The PDK used here is ASAP7 with modified .lib files: the timing, capacitance and power values were changed, while the .lef, .gds and wire RC files are unchanged. All results below are for the modified .lib, and differ from what the original PDK gives.

`src/rtl/adc_sample_capture_if.sv`:
```
// Signal bundle between the serial ADC front end and its surroundings:
// enable control, the 4-wire ADC pins and the captured sample stream.
interface adc_sample_capture_if;
    logic        ENABLE;
    logic        ADC_CONVST;
    logic        ADC_SCK;
    logic        ADC_SDI;
    logic        ADC_SDO;
    logic [11:0] VALUE;
    logic        SAMPLE_TR;
    logic        OVERRUN;

    modport master (
        input  ENABLE, ADC_SDO,
        output ADC_CONVST, ADC_SCK, ADC_SDI, VALUE, SAMPLE_TR, OVERRUN
    );

    modport slave (
        output ENABLE, ADC_SDO,
        input  ADC_CONVST, ADC_SCK, ADC_SDI, VALUE, SAMPLE_TR, OVERRUN
    );
endinterface

```
`src/rtl/adc_sample_capture.sv`:
```
// Serial ADC front end: on each sample tick runs one conversion + 12-bit readout,
// publishes the result on VALUE and strobes SAMPLE_TR one edge later.
module adc_sample_capture #(
    parameter int         CLK_DIV     = 2,
    parameter int         CONV_CYCLES = 80,
    parameter int         SAMPLE_DIV  = 1134,
    parameter logic [2:0] CHANNEL     = 3'd0
) (
    input  logic               CLK,
    input  logic               RESET,
    adc_sample_capture_if.master bus
);
    localparam int TICK_W = $clog2(SAMPLE_DIV + 1);
    localparam int PH_W   = $clog2(CONV_CYCLES + 2 * CLK_DIV + 1);
    localparam int HALF   = SAMPLE_DIV / 2;

    // Config word followed by six zero bits, one bit per SCK period.
    localparam logic [11:0] SDI_WORD = {1'b1, CHANNEL[0], CHANNEL[2], CHANNEL[1],
                                        1'b1, 1'b0, 6'b000000};

    typedef enum logic [2:0] {IDLE, CONV, GAP, SHIFT, DONE} state_t;

    state_t              state;
    logic [TICK_W-1:0]   tick_cnt;
    logic [PH_W-1:0]     ph_cnt;
    logic [3:0]          bit_idx;
    logic [11:0]         shreg;
    logic [11:0]         value;
    logic                convst;
    logic                sck;
    logic                sdi;
    logic                overrun;
    logic                done_p0;
    logic                sample_tr;
    logic [TICK_W-1:0]   tr_cnt;
    logic                tick;

    function automatic logic sdi_bit(input logic [3:0] period);
        return SDI_WORD[4'd11 - period];
    endfunction

    assign tick = bus.ENABLE && (tick_cnt == TICK_W'(SAMPLE_DIV - 1));

    always_ff @(posedge CLK or posedge RESET) begin
        if (RESET) begin
            tick_cnt <= '0;
        end else if (!bus.ENABLE || tick) begin
            tick_cnt <= '0;
        end else begin
            tick_cnt <= tick_cnt + 1'b1;
        end
    end

    always_ff @(posedge CLK or posedge RESET) begin
        if (RESET) begin
            state   <= IDLE;
            ph_cnt  <= '0;
            bit_idx <= '0;
            shreg   <= '0;
            value   <= 12'h800;
            convst  <= 1'b0;
            sck     <= 1'b0;
            sdi     <= 1'b0;
            overrun <= 1'b0;
            done_p0 <= 1'b0;
        end else begin
            done_p0 <= 1'b0;
            // Ticks that land on a busy transaction are dropped, but remembered.
            if (tick && state != IDLE) overrun <= 1'b1;
            case (state)
                IDLE: begin
                    if (tick) begin
                        state  <= CONV;
                        convst <= 1'b1;
                        ph_cnt <= '0;
                    end
                end
                CONV: begin
                    if (ph_cnt == PH_W'(CONV_CYCLES - 1)) begin
                        state  <= GAP;
                        convst <= 1'b0;
                        sdi    <= sdi_bit(4'd0);
                        ph_cnt <= '0;
                    end else begin
                        ph_cnt <= ph_cnt + 1'b1;
                    end
                end
                GAP: begin
                    state   <= SHIFT;
                    ph_cnt  <= '0;
                    bit_idx <= '0;
                end
                SHIFT: begin
                    // SDO is captured on the same edge that raises SCK.
                    if (ph_cnt == PH_W'(CLK_DIV - 1)) begin
                        sck   <= 1'b1;
                        shreg <= {shreg[10:0], bus.ADC_SDO};
                    end
                    if (ph_cnt == PH_W'(2 * CLK_DIV - 1)) begin
                        sck    <= 1'b0;
                        ph_cnt <= '0;
                        if (bit_idx == 4'd11) begin
                            state <= DONE;
                        end else begin
                            bit_idx <= bit_idx + 4'd1;
                            sdi     <= sdi_bit(bit_idx + 4'd1);
                        end
                    end else begin
                        ph_cnt <= ph_cnt + 1'b1;
                    end
                end
                DONE: begin
                    value   <= shreg;
                    done_p0 <= 1'b1;
                    state   <= IDLE;
                end
                default: state <= IDLE;
            endcase
        end
    end

    // Strobe stage: rises one edge after VALUE, lasts half a sample period.
    always_ff @(posedge CLK or posedge RESET) begin
        if (RESET) begin
            sample_tr <= 1'b0;
            tr_cnt    <= '0;
        end else if (done_p0) begin
            sample_tr <= 1'b1;
            tr_cnt    <= TICK_W'(HALF - 1);
        end else if (tr_cnt != '0) begin
            tr_cnt <= tr_cnt - 1'b1;
        end else begin
            sample_tr <= 1'b0;
        end
    end

    assign bus.ADC_CONVST = convst;
    assign bus.ADC_SCK    = sck;
    assign bus.ADC_SDI    = sdi;
    assign bus.VALUE      = value;
    assign bus.SAMPLE_TR  = sample_tr;
    assign bus.OVERRUN    = overrun;
endmodule

```
`src/flat_wrapper.sv`:
```
// flat-port wrapper written by rule: the top's interface ports become plain ports
module adc_sample_capture_flat 
#(
    parameter int         CLK_DIV     = 2,
    parameter int         CONV_CYCLES = 80,
    parameter int         SAMPLE_DIV  = 1134,
    parameter logic [2:0] CHANNEL     = 3'd0
)
  (CLK, RESET, bus_ENABLE, bus_ADC_SDO, bus_ADC_CONVST, bus_ADC_SCK, bus_ADC_SDI, bus_VALUE, bus_SAMPLE_TR, bus_OVERRUN);
  adc_sample_capture_if bus_i ();
  input  logic CLK;
  input  logic RESET;
  input wire logic [$bits(bus_i.ENABLE)-1:0] bus_ENABLE;
  input wire logic [$bits(bus_i.ADC_SDO)-1:0] bus_ADC_SDO;
  output wire logic [$bits(bus_i.ADC_CONVST)-1:0] bus_ADC_CONVST;
  output wire logic [$bits(bus_i.ADC_SCK)-1:0] bus_ADC_SCK;
  output wire logic [$bits(bus_i.ADC_SDI)-1:0] bus_ADC_SDI;
  output wire logic [$bits(bus_i.VALUE)-1:0] bus_VALUE;
  output wire logic [$bits(bus_i.SAMPLE_TR)-1:0] bus_SAMPLE_TR;
  output wire logic [$bits(bus_i.OVERRUN)-1:0] bus_OVERRUN;
  assign bus_i.ENABLE = bus_ENABLE;
  assign bus_i.ADC_SDO = bus_ADC_SDO;
  assign bus_ADC_CONVST = bus_i.ADC_CONVST;
  assign bus_ADC_SCK = bus_i.ADC_SCK;
  assign bus_ADC_SDI = bus_i.ADC_SDI;
  assign bus_VALUE = bus_i.VALUE;
  assign bus_SAMPLE_TR = bus_i.SAMPLE_TR;
  assign bus_OVERRUN = bus_i.OVERRUN;
  adc_sample_capture #(.CLK_DIV(CLK_DIV), .CONV_CYCLES(CONV_CYCLES), .SAMPLE_DIV(SAMPLE_DIV), .CHANNEL(CHANNEL)) u_core (.CLK(CLK), .RESET(RESET), .bus(bus_i));
endmodule
```
`config.mk`:
```
export PLATFORM = asap7
export DESIGN_NAME = adc_sample_capture_flat
export DESIGN_NICKNAME = d
export VERILOG_FILES = /design/src/rtl/adc_sample_capture_if.sv /design/src/rtl/adc_sample_capture.sv /design/src/flat_wrapper.sv
export SDC_FILE = /design/constraint.sdc
export NUM_CORES = 1
export LEC_CHECK = 0
export BUFFER_PORTS_ARGS = -buffer_cell BUFx3_ASAP7_75t_R
export CAP_MARGIN = 20
export CORE_MARGIN = 1
export CORE_UTILIZATION = 50
export CORNER = TC
export DETAILED_ROUTE_END_ITERATION = 6
export PLACE_DENSITY = 0.69
export REMOVE_ABC_BUFFERS = 1
export SYNTH_ARGS = -nofsm -noshare
export SYNTH_HDL_FRONTEND = slang
export SYNTH_SLANG_ARGS = --single-unit
export TC_NLDM_LIB_FILES = /design/modified/asap7sc7p5t_AO_RVT_TT_nldm_211120.lib /design/modified/asap7sc7p5t_INVBUF_RVT_TT_nldm_220122.lib /design/modified/asap7sc7p5t_OA_RVT_TT_nldm_211120.lib /design/modified/asap7sc7p5t_SIMPLE_RVT_TT_nldm_211120.lib /design/modified/asap7sc7p5t_SEQ_RVT_TT_nldm_220123.lib
export TNS_END_PERCENT = 50
```
`constraint.sdc`:
```
# times in ps, capacitances in fF
create_clock -name CLK -period 300 [get_ports CLK]
set_input_delay 15 -clock CLK [delete_from_list [all_inputs] [get_ports CLK]]
set_output_delay 15 -clock CLK [all_outputs]
set_load 3 [all_outputs]
```
`asap7_excerpts/config.mk`:
```
# Some lines of asap7/config.mk
# The design's config.mk overrides what is set with ?=.
export DONT_USE_CELLS          = *x1p*_ASAP7* *xp*_ASAP7*
export DONT_USE_CELLS          += SDF* ICG*
export IO_PLACER_H             ?= M4
export IO_PLACER_V             ?= M5
export PLACE_DENSITY ?= 0.60
export MIN_ROUTING_LAYER       ?= M2
export MIN_CLK_ROUTING_LAYER   ?= M4
export MAX_ROUTING_LAYER       ?= M7
```
`asap7_excerpts/tech.lef`:
```
# Some lines of asap7/lef/asap7_tech_1x_201209.lef
LAYER M2
  TYPE ROUTING ;
  DIRECTION HORIZONTAL ;
  WIDTH 0.018 ;
  PITCH 0.045 0.036 ;
END M2
LAYER M3
  TYPE ROUTING ;
  DIRECTION VERTICAL ;
  PITCH 0.036 ;
  WIDTH 0.018 ;
END M3
LAYER M4
  TYPE ROUTING ;
  DIRECTION HORIZONTAL ;
  PITCH 0.048 ;
  WIDTH 0.024 ;
END M4
LAYER M5
  TYPE ROUTING ;
  DIRECTION VERTICAL ;
  PITCH 0.048 ;
  WIDTH 0.024 ;
END M5
LAYER M6
  TYPE ROUTING ;
  DIRECTION HORIZONTAL ;
  PITCH 0.064 ;
  WIDTH 0.032 ;
END M6
LAYER M7
  TYPE ROUTING ;
  DIRECTION VERTICAL ;
  PITCH 0.064 ;
  WIDTH 0.032 ;
  TYPE ROUTING ;
  DIRECTION VERTICAL ;
END M7
# Some lines of asap7/lef/asap7sc7p5t_28_R_1x_220121a.lef
SITE asap7sc7p5t
  CLASS CORE ;
  SIZE 0.054 BY 0.270 ;
END asap7sc7p5t
```
`asap7_excerpts/setRC.tcl`:
```
# Some lines of asap7/setRC.tcl
# kohm/um and fF/um, for estimates until the routed wires are extracted.
set_layer_rc -layer M2 -resistance 4.62311E-02 -capacitance 1.84542E-01
set_layer_rc -layer M3 -resistance 3.63251E-02 -capacitance 1.53955E-01
set_layer_rc -layer M4 -resistance 2.03083E-02 -capacitance 1.89434E-01
set_layer_rc -layer M5 -resistance 1.93005E-02 -capacitance 1.71593E-01
set_layer_rc -layer M6 -resistance 1.18619E-02 -capacitance 1.76146E-01
set_layer_rc -layer M7 -resistance 1.25311E-02 -capacitance 1.47030E-01
set_wire_rc -signal -resistance 3.23151E-02 -capacitance 1.73323E-01
set_wire_rc -clock -resistance 5.13971E-02 -capacitance 1.44549E-01
```
`asap7_excerpts/modified/cells.lib`:
```
/* modified .lib: these are not the original PDK's values */
/* An excerpt, not the whole library; the values are the modified ones that the flow read. Cells:
   for some kinds of gate, the type with the most instances after synthesis of run 1. Some cells of
   the worst setup path after synthesis of run 1 are included. Some of that path's arcs have their
   delay table, with only the index points near the path's slews and loads. Where several tables fit
   an arc's edges, the slowest sets its delay; tables that set no delay on this path are left out.
   Further tables are examples, with their first few index points only. Units and nominal
   conditions, the same in each file, are given once. Other cells, attributes and tables are
   omitted. */
/* /design/modified/asap7sc7p5t_AO_RVT_TT_nldm_211120.lib (modified) */
library (asap7sc7p5t_AO_RVT_TT_nldm_211120) {
  delay_model : table_lookup;
  capacitive_load_unit (1,ff);
  leakage_power_unit : "1pW";
  time_unit : "1ps";
  voltage_unit : "1V";
  nom_voltage : 0.7;
  lu_table_template (delay_template_7x7_x1) {
    variable_1 : input_net_transition;
    variable_2 : total_output_net_capacitance;
  }
  cell (AOI21x1_ASAP7_75t_R) {
    area : 0.11664;
    leakage_power () {
      value : 209.482;
    }
    pin (Y) {
      direction : output;
      function : "(!A1 * !B) + (!A2 * !B)";
      max_capacitance : 23.04;
      timing () {
        related_pin : "A1";
        timing_sense : negative_unate;
        timing_type : combinational;
        cell_rise (delay_template_7x7_x1) {
          index_1 ("5, 10");
          index_2 ("0.36, 0.72, 1.44");
          values ( \
            "5.42783, 6.44291, 8.39335", \
            "6.25634, 7.26178, 9.2239" \
          );
        }
      }
    }
    pin (A1) {
      direction : input;
      capacitance : 0.990143;
      rise_capacitance : 0.977959;
      fall_capacitance : 0.990143;
    }
    pin (A2) {
      direction : input;
      capacitance : 0.857327;
      rise_capacitance : 0.857327;
      fall_capacitance : 0.856594;
    }
    pin (B) {
      direction : input;
      capacitance : 1.00959;
      rise_capacitance : 1.00959;
      fall_capacitance : 1.00784;
    }
  }
}
/* /design/modified/asap7sc7p5t_INVBUF_RVT_TT_nldm_220122.lib (modified) */
library (asap7sc7p5t_INVBUF_RVT_TT_nldm_211120) {
  lu_table_template (delay_template_7x7_x1) {
    variable_1 : input_net_transition;
    variable_2 : total_output_net_capacitance;
  }
  cell (BUFx2_ASAP7_75t_R) {
    area : 0.0729;
    leakage_power () {
      value : 223.739;
    }
    pin (Y) {
      direction : output;
      function : "A";
      max_capacitance : 92.16;
    }
    pin (A) {
      direction : input;
      capacitance : 0.395366;
      rise_capacitance : 0.395366;
      fall_capacitance : 0.39533;
    }
  }
  cell (BUFx6f_ASAP7_75t_R) {
    area : 0.1458;
    pin (Y) {
      direction : output;
      function : "A";
      max_capacitance : 184.32;
      timing () {
        related_pin : "A";
        timing_sense : positive_unate;
        timing_type : combinational;
        cell_fall (delay_template_7x7_x1) {
          index_1 ("10, 20");
          index_2 ("2.88, 5.76, 11.52");
          values ( \
            "18.2164, 20.5343, 24.4147", \
            "21.8982, 24.1833, 28.0641" \
          );
        }
      }
    }
    pin (A) {
      direction : input;
      capacitance : 0.890124;
      rise_capacitance : 0.889251;
      fall_capacitance : 0.890124;
    }
  }
  cell (INVx1_ASAP7_75t_R) {
    area : 0.04374;
    leakage_power () {
      value : 70.0876;
    }
    pin (Y) {
      direction : output;
      function : "!A";
      max_capacitance : 46.08;
      timing () {
        related_pin : "A";
        timing_sense : negative_unate;
        timing_type : combinational;
        cell_rise (delay_template_7x7_x1) {
          index_1 ("5, 10, 20");
          index_2 ("0.72, 1.44, 2.88");
          values ( \
            "6.90715, 9.84125, 15.5755", \
            "8.69936, 11.6159, 17.3129", \
            "11.5932, 15.2686, 21.1646" \
          );
        }
      }
    }
    pin (A) {
      direction : input;
      capacitance : 0.464946;
      rise_capacitance : 0.464946;
      fall_capacitance : 0.464735;
    }
  }
}
/* /design/modified/asap7sc7p5t_OA_RVT_TT_nldm_211120.lib (modified) */
library (asap7sc7p5t_OA_RVT_TT_nldm_211120) {
  lu_table_template (delay_template_7x7_x1) {
    variable_1 : input_net_transition;
    variable_2 : total_output_net_capacitance;
  }
  power_lut_template (power_template_7x7_x1) {
    variable_1 : input_transition_time;
    variable_2 : total_output_net_capacitance;
  }
  cell (OA21x2_ASAP7_75t_R) {
    area : 0.10206;
    leakage_power () {
      value : 316.523;
    }
    pin (Y) {
      direction : output;
      function : "(A1 * B) + (A2 * B)";
      max_capacitance : 92.16;
      timing () {
        related_pin : "A1";
        timing_sense : positive_unate;
        timing_type : combinational;
        cell_rise (delay_template_7x7_x1) {
          index_1 ("5, 10");
          index_2 ("1.44, 2.88, 5.76");
          values ( \
            "13.6727, 16.0633, 20.2125", \
            "14.6585, 17.0475, 21.1916" \
          );
        }
      }
      internal_power () {
        related_pin : "B";
        when : "(!A1 * A2)";
        rise_power (power_template_7x7_x1) {
          index_1 ("5, 10");
          index_2 ("1.44, 2.88");
          values ( \
            "0.209391, 0.21951", \
            "0.204927, 0.214741" \
          );
        }
      }
    }
    pin (A1) {
      direction : input;
      capacitance : 0.515856;
      rise_capacitance : 0.508845;
      fall_capacitance : 0.515856;
    }
    pin (A2) {
      direction : input;
      capacitance : 0.543949;
      rise_capacitance : 0.543049;
      fall_capacitance : 0.543949;
    }
    pin (B) {
      direction : input;
      capacitance : 0.532568;
      rise_capacitance : 0.532568;
      fall_capacitance : 0.525553;
    }
  }
}
/* /design/modified/asap7sc7p5t_SIMPLE_RVT_TT_nldm_211120.lib (modified) */
library (asap7sc7p5t_SIMPLE_RVT_TT_nldm_211120) {
  lu_table_template (delay_template_7x7_x1) {
    variable_1 : input_net_transition;
    variable_2 : total_output_net_capacitance;
  }
  power_lut_template (power_template_7x7_x1) {
    variable_1 : input_transition_time;
    variable_2 : total_output_net_capacitance;
  }
  cell (AND2x2_ASAP7_75t_R) {
    area : 0.08748;
    leakage_power () {
      value : 244.151;
    }
    pin (Y) {
      direction : output;
      function : "(A * B)";
      max_capacitance : 92.16;
    }
    pin (A) {
      direction : input;
      capacitance : 0.44466;
      rise_capacitance : 0.44466;
      fall_capacitance : 0.432495;
    }
    pin (B) {
      direction : input;
      capacitance : 0.484216;
      rise_capacitance : 0.483943;
      fall_capacitance : 0.484216;
    }
  }
  cell (AND2x4_ASAP7_75t_R) {
    area : 0.1458;
    pin (Y) {
      direction : output;
      function : "(A * B)";
      max_capacitance : 184.32;
      timing () {
        related_pin : "B";
        timing_sense : positive_unate;
        timing_type : combinational;
        cell_rise (delay_template_7x7_x1) {
          index_1 ("10, 20");
          index_2 ("2.88, 5.76");
          values ( \
            "19.3717, 22.8087", \
            "22.442, 25.8703" \
          );
        }
      }
    }
    pin (A) {
      direction : input;
      capacitance : 0.940994;
      rise_capacitance : 0.940994;
      fall_capacitance : 0.920129;
    }
    pin (B) {
      direction : input;
      capacitance : 0.907504;
      rise_capacitance : 0.906614;
      fall_capacitance : 0.907504;
    }
  }
  cell (NAND2x1_ASAP7_75t_R) {
    area : 0.08748;
    leakage_power () {
      value : 157.837;
    }
    pin (Y) {
      direction : output;
      function : "(!A) + (!B)";
      max_capacitance : 46.08;
      timing () {
        related_pin : "A";
        timing_sense : negative_unate;
        timing_type : combinational;
        cell_rise (delay_template_7x7_x1) {
          index_1 ("5, 10, 20");
          index_2 ("0.72, 1.44");
          values ( \
            "9.44316, 12.1406", \
            "11.0042, 13.7901", \
            "14.3331, 17.0666" \
          );
        }
      }
      internal_power () {
        related_pin : "B";
        rise_power (power_template_7x7_x1) {
          index_1 ("5, 10");
          index_2 ("0.72, 1.44");
          values ( \
            "0.24043, 0.249994", \
            "0.230971, 0.238464" \
          );
        }
      }
    }
    pin (A) {
      direction : input;
      capacitance : 0.821852;
      rise_capacitance : 0.821852;
      fall_capacitance : 0.791796;
    }
    pin (B) {
      direction : input;
      capacitance : 0.821975;
      rise_capacitance : 0.82074;
      fall_capacitance : 0.821975;
    }
  }
  cell (NOR2x1_ASAP7_75t_R) {
    area : 0.08748;
    leakage_power () {
      value : 159.202;
    }
    pin (Y) {
      direction : output;
      function : "(!A * !B)";
      max_capacitance : 46.08;
      timing () {
        related_pin : "A";
        timing_sense : negative_unate;
        timing_type : combinational;
        cell_rise (delay_template_7x7_x1) {
          index_1 ("5, 10");
          index_2 ("0.72, 1.44, 2.88");
          values ( \
            "6.17244, 8.03836, 11.7142", \
            "7.17242, 9.05307, 12.7481" \
          );
        }
      }
    }
    pin (A) {
      direction : input;
      capacitance : 0.700952;
      rise_capacitance : 0.67462;
      fall_capacitance : 0.700952;
    }
    pin (B) {
      direction : input;
      capacitance : 0.712026;
      rise_capacitance : 0.712026;
      fall_capacitance : 0.710297;
    }
  }
  cell (OR3x1_ASAP7_75t_R) {
    area : 0.08748;
    pin (Y) {
      direction : output;
      function : "(A) + (B) + (C)";
      max_capacitance : 46.08;
      timing () {
        related_pin : "C";
        timing_sense : positive_unate;
        timing_type : combinational;
        cell_fall (delay_template_7x7_x1) {
          index_1 ("10, 20, 40");
          index_2 ("0.72, 1.44");
          values ( \
            "22.387, 25.1565", \
            "23.9951, 26.7608", \
            "26.8348, 29.6278" \
          );
        }
      }
    }
    pin (A) {
      direction : input;
      capacitance : 0.603339;
      rise_capacitance : 0.603339;
      fall_capacitance : 0.6012;
    }
    pin (B) {
      direction : input;
      capacitance : 0.564123;
      rise_capacitance : 0.552578;
      fall_capacitance : 0.564123;
    }
    pin (C) {
      direction : input;
      capacitance : 0.564415;
      rise_capacitance : 0.551792;
      fall_capacitance : 0.564415;
    }
  }
  cell (OR4x1_ASAP7_75t_R) {
    area : 0.10206;
    leakage_power () {
      value : 150.117;
    }
    pin (Y) {
      direction : output;
      function : "(A) + (B) + (C) + (D)";
      max_capacitance : 46.08;
      timing () {
        related_pin : "D";
        timing_sense : positive_unate;
        timing_type : combinational;
        cell_fall (delay_template_7x7_x1) {
          index_1 ("20, 40");
          index_2 ("1.44, 2.88");
          values ( \
            "33.5936, 38.6735", \
            "36.2119, 41.266" \
          );
        }
      }
    }
    pin (A) {
      direction : input;
      capacitance : 0.608098;
      rise_capacitance : 0.608098;
      fall_capacitance : 0.604348;
    }
    pin (B) {
      direction : input;
      capacitance : 0.562892;
      rise_capacitance : 0.551895;
      fall_capacitance : 0.562892;
    }
    pin (C) {
      direction : input;
      capacitance : 0.558733;
      rise_capacitance : 0.54777;
      fall_capacitance : 0.558733;
    }
    pin (D) {
      direction : input;
      capacitance : 0.578577;
      rise_capacitance : 0.565888;
      fall_capacitance : 0.578577;
    }
  }
  cell (TIEHIx1_ASAP7_75t_R) {
    area : 0.04374;
    leakage_power () {
      value : 1.14865;
    }
    pin (H) {
      direction : output;
      function : "1";
    }
  }
  cell (XNOR2x2_ASAP7_75t_R) {
    area : 0.16038;
    leakage_power () {
      value : 496.728;
    }
    pin (Y) {
      direction : output;
      function : "(A * B) + (!A * !B)";
      max_capacitance : 92.16;
    }
    pin (A) {
      direction : input;
      capacitance : 0.81703;
      rise_capacitance : 0.81345;
      fall_capacitance : 0.81703;
    }
    pin (B) {
      direction : input;
      capacitance : 0.789892;
      rise_capacitance : 0.789892;
      fall_capacitance : 0.702047;
    }
  }
  cell (XOR2x2_ASAP7_75t_R) {
    area : 0.16038;
    pin (Y) {
      direction : output;
      function : "(A * !B) + (!A * B)";
      max_capacitance : 92.16;
      timing () {
        related_pin : "B";
        timing_sense : negative_unate;
        timing_type : combinational;
        when : "A";
        cell_rise (delay_template_7x7_x1) {
          index_1 ("10, 20");
          index_2 ("1.44, 2.88");
          values ( \
            "35.6459, 39.5881", \
            "39.249, 43.1907" \
          );
        }
      }
    }
    pin (A) {
      direction : input;
      capacitance : 0.773503;
      rise_capacitance : 0.704883;
      fall_capacitance : 0.773503;
    }
    pin (B) {
      direction : input;
      capacitance : 0.816506;
      rise_capacitance : 0.816506;
      fall_capacitance : 0.810043;
    }
  }
}
/* /design/modified/asap7sc7p5t_SEQ_RVT_TT_nldm_220123.lib (modified) */
library (asap7sc7p5t_SEQ_RVT_TT_nldm_220123) {
  lu_table_template (delay_template_7x7) {
    variable_1 : input_net_transition;
    variable_2 : total_output_net_capacitance;
  }
  power_lut_template (passive_power_template_7x1) {
    variable_1 : input_transition_time;
  }
  cell (DFFASRHQNx1_ASAP7_75t_R) {
    area : 0.37908;
    leakage_power () {
      value : 372.236;
    }
    pin (QN) {
      direction : output;
      function : "IQN";
      max_capacitance : 46.08;
      timing () {
        related_pin : "CLK";
        timing_sense : non_unate;
        timing_type : rising_edge;
        cell_fall (delay_template_7x7) {
          index_1 ("5, 10");
          index_2 ("0.72, 1.44");
          values ( \
            "34.0056, 37.7865", \
            "35.1181, 38.9076" \
          );
        }
      }
    }
    pin (CLK) {
      direction : input;
      capacitance : 0.361061;
      rise_capacitance : 0.361061;
      fall_capacitance : 0.359655;
      internal_power () {
        when : "(!D * !RESETN * !SETN * !QN)";
        rise_power (passive_power_template_7x1) {
          index_1 ("5, 10, 20");
          values ( \
            "0.368479, 0.364469, 0.357735" \
          );
        }
      }
    }
    pin (D) {
      direction : input;
      capacitance : 0.43811;
      rise_capacitance : 0.43811;
      fall_capacitance : 0.435829;
    }
    pin (RESETN) {
      direction : input;
      capacitance : 0.577036;
      rise_capacitance : 0.577036;
      fall_capacitance : 0.575113;
    }
    pin (SETN) {
      direction : input;
      capacitance : 0.841971;
      rise_capacitance : 0.840247;
      fall_capacitance : 0.841971;
    }
    ff (IQN,IQNN) {
      clear : "!SETN";
      clocked_on : "CLK";
      next_state : "!D";
      preset : "!RESETN";
    }
  }
}
```
Results with the modified .lib:
After elaboration in Yosys (flattened, before gate mapping)
Memories as Yosys holds them, arrays and structs flattened.
Cells that the tools add are included.

operators by class
  reduce and logical (&&, ||, !) cells = 20
  equality and inequality tests = 15
  mux-type cells = 28
  $lt $le $gt $ge = 1
  add/sub/neg operators = 5

operators by type and width
  kind                   count
  $mux 11                3
  $pmux 7 s4             1
  $mux 7                 3
  $mux 3                 4
  $pmux 3 s4             1
  $add 11x1->11 const B  1
  $eq 11x11->1 const B   1
  $mux 1                 11
  $reduce_bool 11->1     1
  $sub 11x1->11 const B  1
  $ne 2x1->1 const B     5
  $reduce_bool 2->1      5
  $mux 4                 2
  $pmux 4 s2             1
  $reduce_and 4->1       2
  $add 7x1->7 const B    1
  $eq 7x1->1 const B     1
  $eq 7x2->1 const B     1
  $eq 7x7->1 const B     1
  $eq 3x2->1 const B     2
  $reduce_and 2->1       3
  $reduce_and 3->1       2
  $lt 4x5->1 const B     1
  $add 4x1->4 const B    1
  12 further kinds       14

word-level totals
  memories = 1
  memory bits (read-only) = 16
  flip-flop bits (word level) = 66
  input bits = 4
  logic and storage cells = 83

memory list
  name             words  width  rd ports  clocked after memory_dff  wr ports  RTL line                  RTL
  (no name shown)  16     1      1         0                         0         adc_sample_capture.sv:39  return SDI_WORD[4'd11 - period];

Logic depth before layout (Yosys ltp)
Gate-level depths: netlist of run 1.

  word-level depth = 7
  depth in mapped cells = 7
  depth with buffers taken out = 5

Worst setup path after synthesis of run 1
OpenSTA, ideal clock, no wires.

  path kind = flip-flop to flip-flop
  start point = reg u_core.tick_cnt[0]
  end point = reg u_core.tick_cnt[10]
  stages on the path, launching flop included = 7
  buffers on the path = 1
  required time = 288.0 ps
  arrival time = 214.7 ps
  path slack = 73.3 ps
  library setup time = 12.0 ps
  clock period less this slack = 226.7 ps
  path through = DFFASRHQNx1 > BUFx6f > OR5x1 > OR4x1 > OR3x1 > XOR2x2 > AND2x4

on the way
  longest elaborated chain between the ends = 4
  elaborated cells on any way between the ends = 5
  classes of those cells = add/sub (1); eq/ne (1); mux (1); reduce/logical (2)

RTL lines
  what                                                                   RTL line                  RTL
  start: declaration                                                     adc_sample_capture.sv:24  logic [TICK_W-1:0] tick_cnt;
  start signal: assignment                                               adc_sample_capture.sv:50  tick_cnt <= tick_cnt + 1'b1;
  parallel branches: the longest is 3 deep, another holds $add 11x1->11  --
  $mux 11 *                                                              adc_sample_capture.sv:47  end else if (!bus.ENABLE || tick) begin

Every way passes the cells marked *.
A chain may end at the register's enable or synchronous reset.

Worst setup path in the final report of run 1
  start point = reg u_core.tick_cnt[1]
  end point = reg u_core.tick_cnt[10]

Same word-level chain as after synthesis.

The excerpt's cells in the synthesized netlist of run 1
instances and area
  cell type                      count  area of all instances (um^2)
  DFFASRHQNx1                    66     25.019
  INVx1                          43     1.881
  NAND2x1                        34     2.974
  AND2x2                         24     2.100
  OA21x2                         21     2.143
  AOI21x1                        15     1.750
  NOR2x1                         8      0.700
  BUFx2                          8      0.583
  OR4x1                          7      0.714
  OR3x1                          5      0.437
  XNOR2x2                        4      0.642
  XOR2x2                         4      0.642
  BUFx6f                         3      0.437
  AND2x4                         1      0.146
  TIEHIx1                        1      0.044
  types not in the excerpt (16)  76     7.859
  total                          320    48.070

Cell delays on the worst setup path before layout of run 1
OpenSTA, ideal clock, no wires.

launch
  path kind = flip-flop to flip-flop
  launch clock arrival = 0.0 ps

arcs
  cell type    pins       edges         input transition (ps)  load capacitance (fF)  arc delay (ps)  arrival at the output (ps)
  DFFASRHQNx1  CLK -> QN  rise -> fall  0.0                    0.89                   33.8            33.8
  BUFx6f       A -> Y     fall -> fall  14.8                   3.78                   20.7            54.5
  OR5x1        C -> Y     fall -> fall  9.3                    3.34                   44.4            98.9
  OR4x1        D -> Y     fall -> fall  26.5                   2.41                   37.9            136.8
  OR3x1        C -> Y     fall -> fall  19.8                   1.31                   26.2            163.0
  XOR2x2       B -> Y     fall -> rise  12.3                   0.91                   35.0            198.0
  AND2x4       B -> Y     rise -> rise  10.9                   0.44                   16.7            214.7

at the end point
  arrival time = 214.7 ps
  required time = 288.0 ps
  path slack = 73.3 ps

Results with the modified .lib:
==> run_results.csv, run 1 <==
group,metric,value,unit
power,p_seq_share,59.6,%
layout,fillers,527,
floorplanning,fp.dieW,11.8,microns
layout,nets,413,
route,wl_m2,301,microns
clock_network,cts_hold_buffers,5,
flow_run,maxCapViolCount,0,
sta,hold_slack,6.13,ps
yosys,synth_xor_area_share,2.67,%
sta,drv_slew,0,
route,drcViolationCount,0,
route,wl_m3,359,microns
placement,gp_congestion,0.504,
worst_setup_path,crit_path_max_fanout,5,
yosys,yosys-top-cells-count,"DFFASRHQNx1 (66), INVx1 (43), NAND2x1 (34)",
route,drt_iter0_markers,65,
sta,fin_crit_sh,77.2,%
yosys,synth_simple_gate_area_share,23.8,%
yosys,synth_area_leader_cell,"DFFASRHQNx1",
yosys,synth_cell_types,31,
route,final_antenna_net_count,0,
worst_setup_path,critical_path_required,347,ps
placement,place_area,53.7,sq um
power,power.clock.fraction,35.6,%
worst_setup_path,crit_type,"register to register",
power,cellLeakagePower,68.7,nW
worst_setup_path,arrival,278,ps
sta,hold_viol,0,
layout,areaGrowthSynthToFinish,15.0,%
global_routing,track_usage,6.87,%
sta,fmax,4320,MHz
yosys,synth_top_area_share,52.0,%
clock_network,ctsResizeCount,0,
yosys,synth_comb_area_leader,"simple AND/OR/NAND/NOR gates",
route,wl_per_cell,1.49,microns
global_routing,grt_max_degree,35,
sta,tightest_slew,125,ps
floorplanning,io_pins,21,
yosys,ys_ff_latch,66,
power,powerDensity,6430,mW/mm^2
route,top_layer_used,"M5",
floorplanning,core,95.0,sq um
clock_network,clock_latency,59,ps
power,p_comb_share,4.8,%
yosys,synth.top_cells.by_area,"DFFASRHQNx1 (52%), NAND2x1 (6.2%), OA21x2 (4.5%)",
yosys,yosysMostFrequentCell,"DFFASRHQNx1",
clock_network,cts_setup_buffers,0,
floorplanning,start_util,50.6,%
global_routing,first_global_vias,2823,
sta,finalClockSkew,5.99,ps
power,p_sw,0.0884,mW
placement,dp_hpwl,504,microns
yosys,syn_area,48.1,sq um
yosys,async_flop_share,100,%
layout,drive_gt1_share,25.6,%
global_routing,grt-ovfl-total,0,
sta,finalCriticalPeriod,231,ps
clock_network,cts-buffers-inserted,9,
hold_path,min_path_type,"primary input to async pin",
route,route.m4.wl,43,microns
global_routing,grt_pass1_wl,1250,microns
route,vias,3029,
yosys,syn_area_per_cell,0.150,sq um
floorplanning,fp-row-count,36,
worst_setup_path,cp-start-kind,"register",
clock_network,cts_sinks,66,
power,internal-power,0.267,mW
yosys,synth_cells,320,
yosys,yosysSeqAreaShare,52.0,%
route,via_per_inst,6.23,
layout,n_antenna_cell,0,
power,swShare,24.8,%
power,p_total,0.356,mW
yosys,synthAdderAreaFrac,0,%
clock_network,cts_root_buffer,"BUFx2",
clock_network,clk_pin_slew_worst_paths,31,ps
placement,io_buffers,20,
sta,rsz0062_at_grt,"false",
sta,relSlewSlack,60.9,%
clock_network,tritoncts,"built",
clock_network,clock_path_buffers,2,
yosys,synth_ff_type,"DFFASRHQNx1",
layout,utilization,58.2,%
worst_setup_path,crit_path_end_kind,"register",
power,ir_drop,1.94,mV
sta,tns,0,ps
outcome,status,"completed",
yosys,yosys_warnings,1,
route,wirelength,722,microns
route,drt_first_pass_iters,3,
layout,final_cell_area,55.3,sq um
clock_network,htree_levels,3,
floorplanning,fp.dieArea,139,sq um
yosys,synth_compound_area_share,14.8,%
floorplanning,die_h,11.8,microns
sta,setup_viol,0,
==> worst paths after layout <==
path                               startpoint                   to  slack (ps)  depth (start not counted)
setup / recovery           u_core.tick_cnt[1]  u_core.tick_cnt[10]          69                          5
hold / removal                          RESET     u_core.tr_cnt[1]           6                          3
setup reg to reg           u_core.tick_cnt[1]  u_core.tick_cnt[10]          69                          5
hold reg to reg            u_core.bus.OVERRUN   u_core.bus.OVERRUN          33                          1
max in group asynchronous               RESET   u_core.tick_cnt[1]         208                          4
min in group CLK                  bus_ADC_SDO      u_core.shreg[0]           8                          4
==> placed cells by master, fill, tap and decap left out, types with 2 or more instances in the layout <==
cell type	Yosys	layout
INVx2	0	4
DFFASRHQNx1	66	66
AND2x2	24	24
OR2x2	5	5
BUFx3	3	21
NAND2x1	34	34
OAI21x1	5	5
AO221x1	3	3
OAI22x1	2	2
AND5x1	4	4
AND3x1	24	24
INVx1	43	42
AOI21x1	15	15
OA211x2	3	3
XOR2x2	4	4
AO21x1	12	12
XNOR2x2	4	4
AND4x1	8	8
BUFx2	8	15
NOR2x1	8	8
TIEHIx1	1	66
OR5x1	2	2
OR3x1	5	5
OA21x2	21	21
OR4x1	7	7
==> registers in the layout (all words and copies together) (netlist names) <==
signal,flops
u_core.bit_idx,4
u_core.bus.ADC_CONVST,1
u_core.bus.ADC_SCK,1
u_core.bus.ADC_SDI,1
u_core.bus.OVERRUN,1
u_core.bus.SAMPLE_TR,1
u_core.bus.VALUE,12
u_core.done_p0,1
u_core.ph_cnt,7
u_core.shreg,12
u_core.state,3
u_core.tick_cnt,11
u_core.tr_cnt,11
==> power by group through the flow <==
stage / clock network, mW / logic, mW / registers, mW
after floorplan: 0 / 0.0126 / 0.219
after global placement: 0 / 0.0157 / 0.219
after detailed placement: 0 / 0.0158 / 0.219
after CTS: 0.130 / 0.0170 / 0.212
after global routing: 0.139 / 0.0187 / 0.212
final: 0.127 / 0.0171 / 0.212
==> cells by family (layout without fill, tap and decap cells) <==
kind of cell | count (synthesis) | after routing
AND/OR/NAND/NOR | 124 | 124
flip-flops | 66 | 66
AO/OA/AOI/OAI | 64 | 64
buffers and inverters | 57 | 86
XOR/XNOR | 8 | 8
other | 1 | 66
==> metal layers <==
layer | track usage [%] | vias up
M7 | 0 | -
M6 | 0 | 0
M5 | 2.32 | 0
M4 | 2.06 | 19
M3 | 13.3 | 96
M2 | 16.3 | 1739
M1 | - | 1175
==> layout make-up <==
| type | count | area, sq um | area share (%) |
|---|---|---|---|
| Clock inverter | 5 | 0.350 | 0.633 |
| Inverter | 43 | 1.90 | 3.43 |
| Multi-Input combinational cell | 196 | 19.8 | 35.9 |
| Sequential cell | 66 | 25.0 | 45.3 |
| Tie cell | 66 | 2.89 | 5.22 |
| Timing Repair Buffer | 27 | 2.35 | 4.25 |
| Tap cell | 72 | 2.10 | 3.80 |
| Clock buffer | 11 | 0.846 | 1.53 |
==> worst max-delay path: stages, from the launching register on <==
cell         delay, ps
DFFASRHQNx1         51
OR5x1               51
OR4x1               40
OR3x1               27
XOR2x2              36
AND2x4              17
==> metrics by stage <==
step                      worst slack, ps  instances
final                                68.5        486
after global routing                 59.0        486
after CTS                            68.3        486
after detailed placement             70.5        465
after global placement               72.7        465
after floorplan                      79.5        371
(Power assumes the default switching activity.)
==> run 2: changes to the inputs <==
--- a/config.mk
+++ b/config.mk
@@ -5,13 +5,14 @@
 export SDC_FILE = /design/constraint.sdc
 export NUM_CORES = 1
 export LEC_CHECK = 0
+export ABC_AREA = 1
 export BUFFER_PORTS_ARGS = -buffer_cell BUFx3_ASAP7_75t_R
 export CAP_MARGIN = 20
 export CORE_MARGIN = 1
 export CORE_UTILIZATION = 50
 export CORNER = TC
 export DETAILED_ROUTE_END_ITERATION = 6
-export PLACE_DENSITY = 0.69
+export PLACE_DENSITY = 0.72
 export REMOVE_ABC_BUFFERS = 1
 export SYNTH_ARGS = -nofsm -noshare
 export SYNTH_HDL_FRONTEND = slang
==> constraint.sdc (replaced) <==
# times in ps, capacitances in fF
create_clock -name CLK -period 203 [get_ports CLK]
set_input_delay 10.15 -clock CLK [delete_from_list [all_inputs] [get_ports CLK]]
set_output_delay 10.15 -clock CLK [all_outputs]
set_load 3 [all_outputs]
Results with the modified .lib:
==> run 2 against run 1 <==
  * Fmax increased by 24%
  * Non-clock buffer count increased by 4
  * Count of clock-buffer cells in the layout decreased by 2
  * Via count increased by 3.3%
  * Register-to-register slack got worse by 52 ps
  * Routed wire length increased by 4.7%
  * Core utilization increased by 1.3 points
  * Clock skew decreased by 0.77 ps
  * Combinational power increased by 45%
  * Synthesized cell count increased by 15%
  * Die area increased by 8.7%
  * Largest cell class unchanged
  * Largest power group unchanged
  * Highest routed layer unchanged
==> run_results.csv, run 2 <==
group,metric,value,unit
outcome,status,"completed",
clock_network,clock_path_buffers,2,
power,p_total,0.521,mW
route,drcViolationCount,0,
worst_setup_path,critical_path_required,252,ps
sta,rsz0062_at_grt,"false",
layout,utilization,59.5,%
route,via_per_inst,5.75,
route,drt_first_pass_iters,4,
yosys,synth_area_leader_cell,"DFFASRHQNx1",
yosys,yosys_warnings,1,
floorplanning,fp-row-count,37,
floorplanning,fp.dieW,12.3,microns
yosys,synth_top_area_share,47.1,%
clock_network,tritoncts,"built",
worst_setup_path,crit_path_max_fanout,8,
placement,gp_congestion,0.508,
floorplanning,fp.dieArea,151,sq um
layout,drive_gt1_share,17.9,%
layout,areaGrowthSynthToFinish,14.8,%
worst_setup_path,crit_type,"register to register",
yosys,synth.top_cells.by_area,"DFFASRHQNx1 (47%), NOR2x1 (8.2%), OAI21x1 (6.8%)",
sta,tightest_slew,90.5,ps
floorplanning,core,102,sq um
layout,fillers,543,
sta,hold_viol,0,
floorplanning,start_util,51.8,%
yosys,yosys-top-cells-count,"DFFASRHQNx1 (66), INVx1 (59), NOR2x1 (50)",
power,cellLeakagePower,75.4,nW
clock_network,htree_levels,3,
sta,fmax,5360,MHz
sta,finalCriticalPeriod,187,ps
worst_setup_path,crit_path_end_kind,"register",
global_routing,track_usage,6.81,%
layout,final_cell_mix,"DFFASRHQNx1 (66), TIEHIx1 (66), INVx1 (58)",
route,wl_per_cell,1.39,microns
layout,n_antenna_cell,0,
layout,multiInputGateArea,24.0,sq um
route,drt_iter0_markers,25,
global_routing,grt-ovfl-total,0,
hold_path,min_path_type,"primary input to async pin",
route,vias,3130,
yosys,synth_ff_type,"DFFASRHQNx1",
clock_network,cts_sinks,66,
floorplanning,die_h,12.3,microns
power,ir_drop,3.41,mV
clock_network,cts_root_buffer,"BUFx2",
sta,tns,0,ps
sta,drv_slew,0,
yosys,syn_area_per_cell,0.144,sq um
placement,dp_hpwl,565,microns
global_routing,first_global_vias,3094,
layout,ff_latch_area,25.0,sq um
yosys,syn_area,53.1,sq um
yosys,synth_cells,368,
route,final_antenna_net_count,0,
layout,nets,469,
route,route.m4.wl,41,microns
worst_setup_path,cp-start-kind,"register",
yosys,yosysMostFrequentCell,"DFFASRHQNx1",
worst_setup_path,arrival,235,ps
floorplanning,io_pins,21,
route,wirelength,756,microns
sta,setup_viol,0,
clock_network,clock_latency,61,ps
flow_run,maxCapViolCount,0,
clock_network,clk_pin_slew_worst_paths,31,ps
sta,finalClockSkew,5.22,ps
clock_network,cts-buffers-inserted,9,
yosys,ys_ff_latch,66,
yosys,yosysSeqAreaShare,47.1,%
power,powerDensity,8540,mW/mm^2
clock_network,ctsResizeCount,0,
route,wl_m2,302,microns
layout,final_cell_area,61.0,sq um
global_routing,grt_pass1_wl,1350,microns
placement,place_area,59.3,sq um
sta,relSlewSlack,71.7,%
global_routing,grt_max_degree,47,
sta,fin_crit_sh,92.0,%
placement,io_buffers,20,
yosys,synth_cell_types,27,
yosys,async_flop_share,100,%
route,wl_m3,391,microns
-- run 2: stage by stage --
step                      cells  setup WS [ps]  hold slack [ps]
after CTS                   544           16.9             2.02
after global routing        544           10.0           0.0767
after global placement      521           25.2             31.5
after detailed placement    521           22.1             32.2
after floorplan             423           10.7             14.1
final                       544           16.3             3.22
-- run 2: worst max-delay path, stage by stage, from the launching register on --
cell	delay (ps)
DFFASRHQNx1	46
INVx2	18
NOR3x2	15
INVx4	12
AOI21x1	29
NOR2x2	23
NAND2x2	14
NOR3x1	9
NOR2x2	6
-- run 2: final timing paths --
| check | from | end | slack (ps) | cells after the start |
|---|---|---|---|---|
| max reg2reg | u_core.state[2] | u_core.state[1] | 16 | 8 |
| min in group CLK | bus_ENABLE | u_core.tick_cnt[0] | 7 | 4 |
| min reg2reg | u_core.shreg[2] | u_core.shreg[3] | 32 | 1 |
| min | RESET | u_core.bus.VALUE[3] | 3 | 4 |
| max in group asynchronous | RESET | u_core.bit_idx[1] | 112 | 5 |
| max | u_core.state[2] | u_core.state[1] | 16 | 8 |
-- run 2: final cells by class --
class,count,share of cell area (%)
sequential,66,41.0
multi-input combinational,226,39.3
inverter,65,4.92
tie,66,4.73
timing repair buffer,31,4.47
tap,74,3.54
clock buffer,9,1.08
clock inverter,7,0.885
-- run 2: repair_timing --
| action | 4_1_cts | 5_1_grt |
|---|---|---|
| hold endpoints to repair | 32 | 0 |
| hold buffers | 7 | 0 |
| setup buffers | 0 | 0 |
-- run 2: cell families (layout without fill, tap and decap cells) --
logic type,after synthesis,count (layout),synth area share [%]
XOR/XNOR,9,9,2.72
AO/OA/AOI/OAI,89,89,17.6
other,1,66,0.0823
buffers and inverters,75,112,7.63
AND/OR/NAND/NOR,128,128,24.8
flip-flops,66,66,47.1
-- run 2: layer usage --
layer  GRT usage [%]  share of wire [%]
M4              1.60                5.4
M2              15.0                 40
M5              2.67                2.9
M6                 0                  0
M3              14.0                 52
M7                 0                  0
-- run 2: report_power, final --
part | leakage [nW] | internal [mW] | switching (mW)
clock | 1.81 | 0.0647 | 0.120
combinational | 60.9 | 0.00766 | 0.0171
sequential | 12.8 | 0.310 | 0.00133
total | 75.4 | 0.382 | 0.138
==> run 3: changes to the inputs <==
--- a/config.mk
+++ b/config.mk
@@ -9,10 +9,9 @@
 export BUFFER_PORTS_ARGS = -buffer_cell BUFx3_ASAP7_75t_R
 export CAP_MARGIN = 20
 export CORE_MARGIN = 1
-export CORE_UTILIZATION = 50
+export CORE_UTILIZATION = 35
 export CORNER = TC
 export DETAILED_ROUTE_END_ITERATION = 6
-export PLACE_DENSITY = 0.72
 export REMOVE_ABC_BUFFERS = 1
 export SYNTH_ARGS = -nofsm -noshare
 export SYNTH_HDL_FRONTEND = slang
Results with the modified .lib:
==> run 3 against run 2 <==
  * Sequential cell count unchanged
  * Count of clock-buffer cells in the layout up 4
  * Combinational power up 6%
  * Largest cell class unchanged
  * Setup slack better by 3.7 ps
  * Die area up 35%
  * Highest routed layer unchanged
  * Via count up 3.2%
  * Global-route usage down 1.6 points
  * Worst hold slack better by 2.9 ps
  * Cell count up 3.5%
  * Register-to-register slack better by 4 ps
  * Sequential share of layout area down 0.73 points
  * Clock power up 36%
==> run_results.csv, run 3 (synthesis results as in run 2) <==
group,metric,value,unit
clock_network,clock_path_buffers,2,
power,p_sw,0.135,mW
clock_network,clock_latency,62,ps
floorplanning,start_util,35.7,%
clock_network,clk_pin_slew_worst_paths,20,ps
worst_setup_path,cp-start-kind,"register",
layout,fin_cells,563,
layout,final_cell_mix,"DFFASRHQNx1 (66), TIEHIx1 (66), INVx1 (58)",
sta,finalClockSkew,4.09,ps
worst_setup_path,crit_type,"register to register",
clock_network,cts_hold_buffers,9,
worst_setup_path,ff2ff_path_depth,8,
route,drt_iter0_markers,60,
layout,drive_gt1_share,18.4,%
floorplanning,core,149,sq um
route,final_antenna_net_count,0,
layout,nets,472,
route,via_per_inst,5.74,
sta,tns,0,ps
global_routing,grt_max_degree,46,
worst_setup_path,reg2reg_to,"u_core.state[1]",
placement,dp_hpwl,595,microns
worst_setup_path,critical_path_required,252,ps
power,power.clock.fraction,42.6,%
clock_network,tritoncts,"built",
layout,fillers,750,
global_routing,first_global_vias,3070,
power,internal-power,0.456,mW
worst_setup_path,crit_path_max_incr_delay,44,ps
clock_network,cts_root_buffer,"BUFx4",
worst_setup_path,path_cells,"INVx2 -> NOR3x2 -> INVx4 -> AOI21x1 -> NOR2x2 -> NAND2x2 -> NOR3x1 -> NOR2x2",
sta,fin_crit_sh,90.1,%
power,cellLeakagePower,77.0,nW
floorplanning,die_h,14.3,microns
clock_network,htree_levels,3,
worst_setup_path,crit_path_max_fanout,8,
placement,io_buffers,20,
worst_setup_path,arrival,232,ps
clock_network,cts_sinks,66,
layout,final_cell_area,62.1,sq um
route,wl_per_cell,1.44,microns
placement,pre_cts_ws,21.9,ps
placement,gp_congestion,0.536,
sta,setup_viol,0,
worst_setup_path,cp_slowest_cell,"DFFASRHQNx1",
sta,finalCriticalPeriod,183,ps
floorplanning,fp-row-count,45,
outcome,status,"completed",
hold_path,holdPathStages,7,
route,drcViolationCount,0,
placement,place_area,59.8,sq um
global_routing,grt-ovfl-total,0,
route,vias,3230,
power,swShare,22.8,%
floorplanning,fp.dieW,14.3,microns
worst_setup_path,rrSetupSlack,20,ps
sta,hold_viol,0,
power,p_seq_share,53.0,%
worst_setup_path,worstSetupStartpoint,"u_core.state[2]",
floorplanning,io_pins,21,
sta,rsz0062_at_grt,"false",
sta,setup_ws,20.0,ps
clock_network,cts_setup_buffers,0,
sta,drv_slew,0,
floorplanning,fp.dieArea,205,sq um
route,wirelength,810,microns
sta,fmax,5470,MHz
power,ir_drop,2.82,mV
global_routing,track_usage,5.17,%
worst_setup_path,worstReg2RegStart,"u_core.state[2]",
clock_network,cts-buffers-inserted,9,
hold_path,min_from,"bus_ENABLE",
hold_path,min_path_type,"primary input to register",
sta,relSlewSlack,78.7,%
clock_network,ctsResizeCount,0,
route,drt_first_pass_iters,3,
power,p_comb_share,4.4,%
power,powerDensity,9510,mW/mm^2
sta,tightest_slew,68.0,ps
worst_setup_path,cp_common_cell,"NOR2x2",
layout,n_antenna_cell,0,
power,p_total,0.591,mW
global_routing,grt_pass1_wl,1370,microns
worst_setup_path,crit_path_end_kind,"register",
placement,placedCellCount,538,
flow_run,maxCapViolCount,0,
worst_setup_path,worstSetupEndpoint,"u_core.state[1]",
layout,areaGrowthSynthToFinish,16.9,%
[run 3: stage by stage]
stage / hold WS (ps) / utilization (%)
after floorplan: 14.1 / -
after global placement: 30.6 / 40.2
after detailed placement: 31.7 / 40.2
after CTS: 4.68 / 41.7
after global routing: 3.80 / 41.7
final: 6.10 / 41.7
[run 3: how the worst min path moves through the flow]
stage                                     end  slack, ps
after floorplan               u_core.shreg[0]         14
after global placement    u_core.bus.VALUE[2]         31
after detailed placement  u_core.bus.VALUE[2]         32
after CTS                 u_core.tick_cnt[10]          5
after global routing       u_core.tick_cnt[0]          4
final                     u_core.tick_cnt[10]          6
[run 3: layout make-up]
class / count / area (sq um) / share of cell area [%]
Sequential cell: 66 / 25.0 / 40.3
Multi-Input combinational cell: 226 / 24.0 / 38.6
Inverter: 65 / 3.00 / 4.84
Timing Repair Buffer: 34 / 2.96 / 4.77
Tie cell: 66 / 2.89 / 4.65
Tap cell: 90 / 2.62 / 4.23
Clock buffer: 13 / 1.34 / 2.16
Clock inverter: 3 / 0.262 / 0.423
[run 3: metal layers]
| layer | up-vias | wire, microns | global-route usage (%) |
|---|---|---|---|
| M2 | 1847 | 342 | 11.1 |
| M6 | 0 | 0 | 0 |
| M1 | 1288 | - | - |
| M3 | 73 | 407 | 10.3 |
| M7 | - | 0 | 0 |
| M4 | 22 | 40 | 2.07 |
| M5 | 0 | 20 | 1.79 |
[run 3: worst max-delay path: cells and delay by family (launching register included)]
family / cells / cell delay [ps]
and+or+nand+nor: 5 / 66
DFF: 1 / 44
buffers and inverters: 2 / 30
AOI/OAI and AO/OA: 1 / 29
[run 3: power groups by stage]
stage | Combinational [mW] | Clock, mW | Sequential, mW
after global placement | 0.0228 | 0 | 0.323
after floorplan | 0.0176 | 0 | 0.323
after global routing | 0.0288 | 0.271 | 0.313
after detailed placement | 0.0229 | 0 | 0.323
final | 0.0262 | 0.251 | 0.313
after CTS | 0.0262 | 0.259 | 0.313
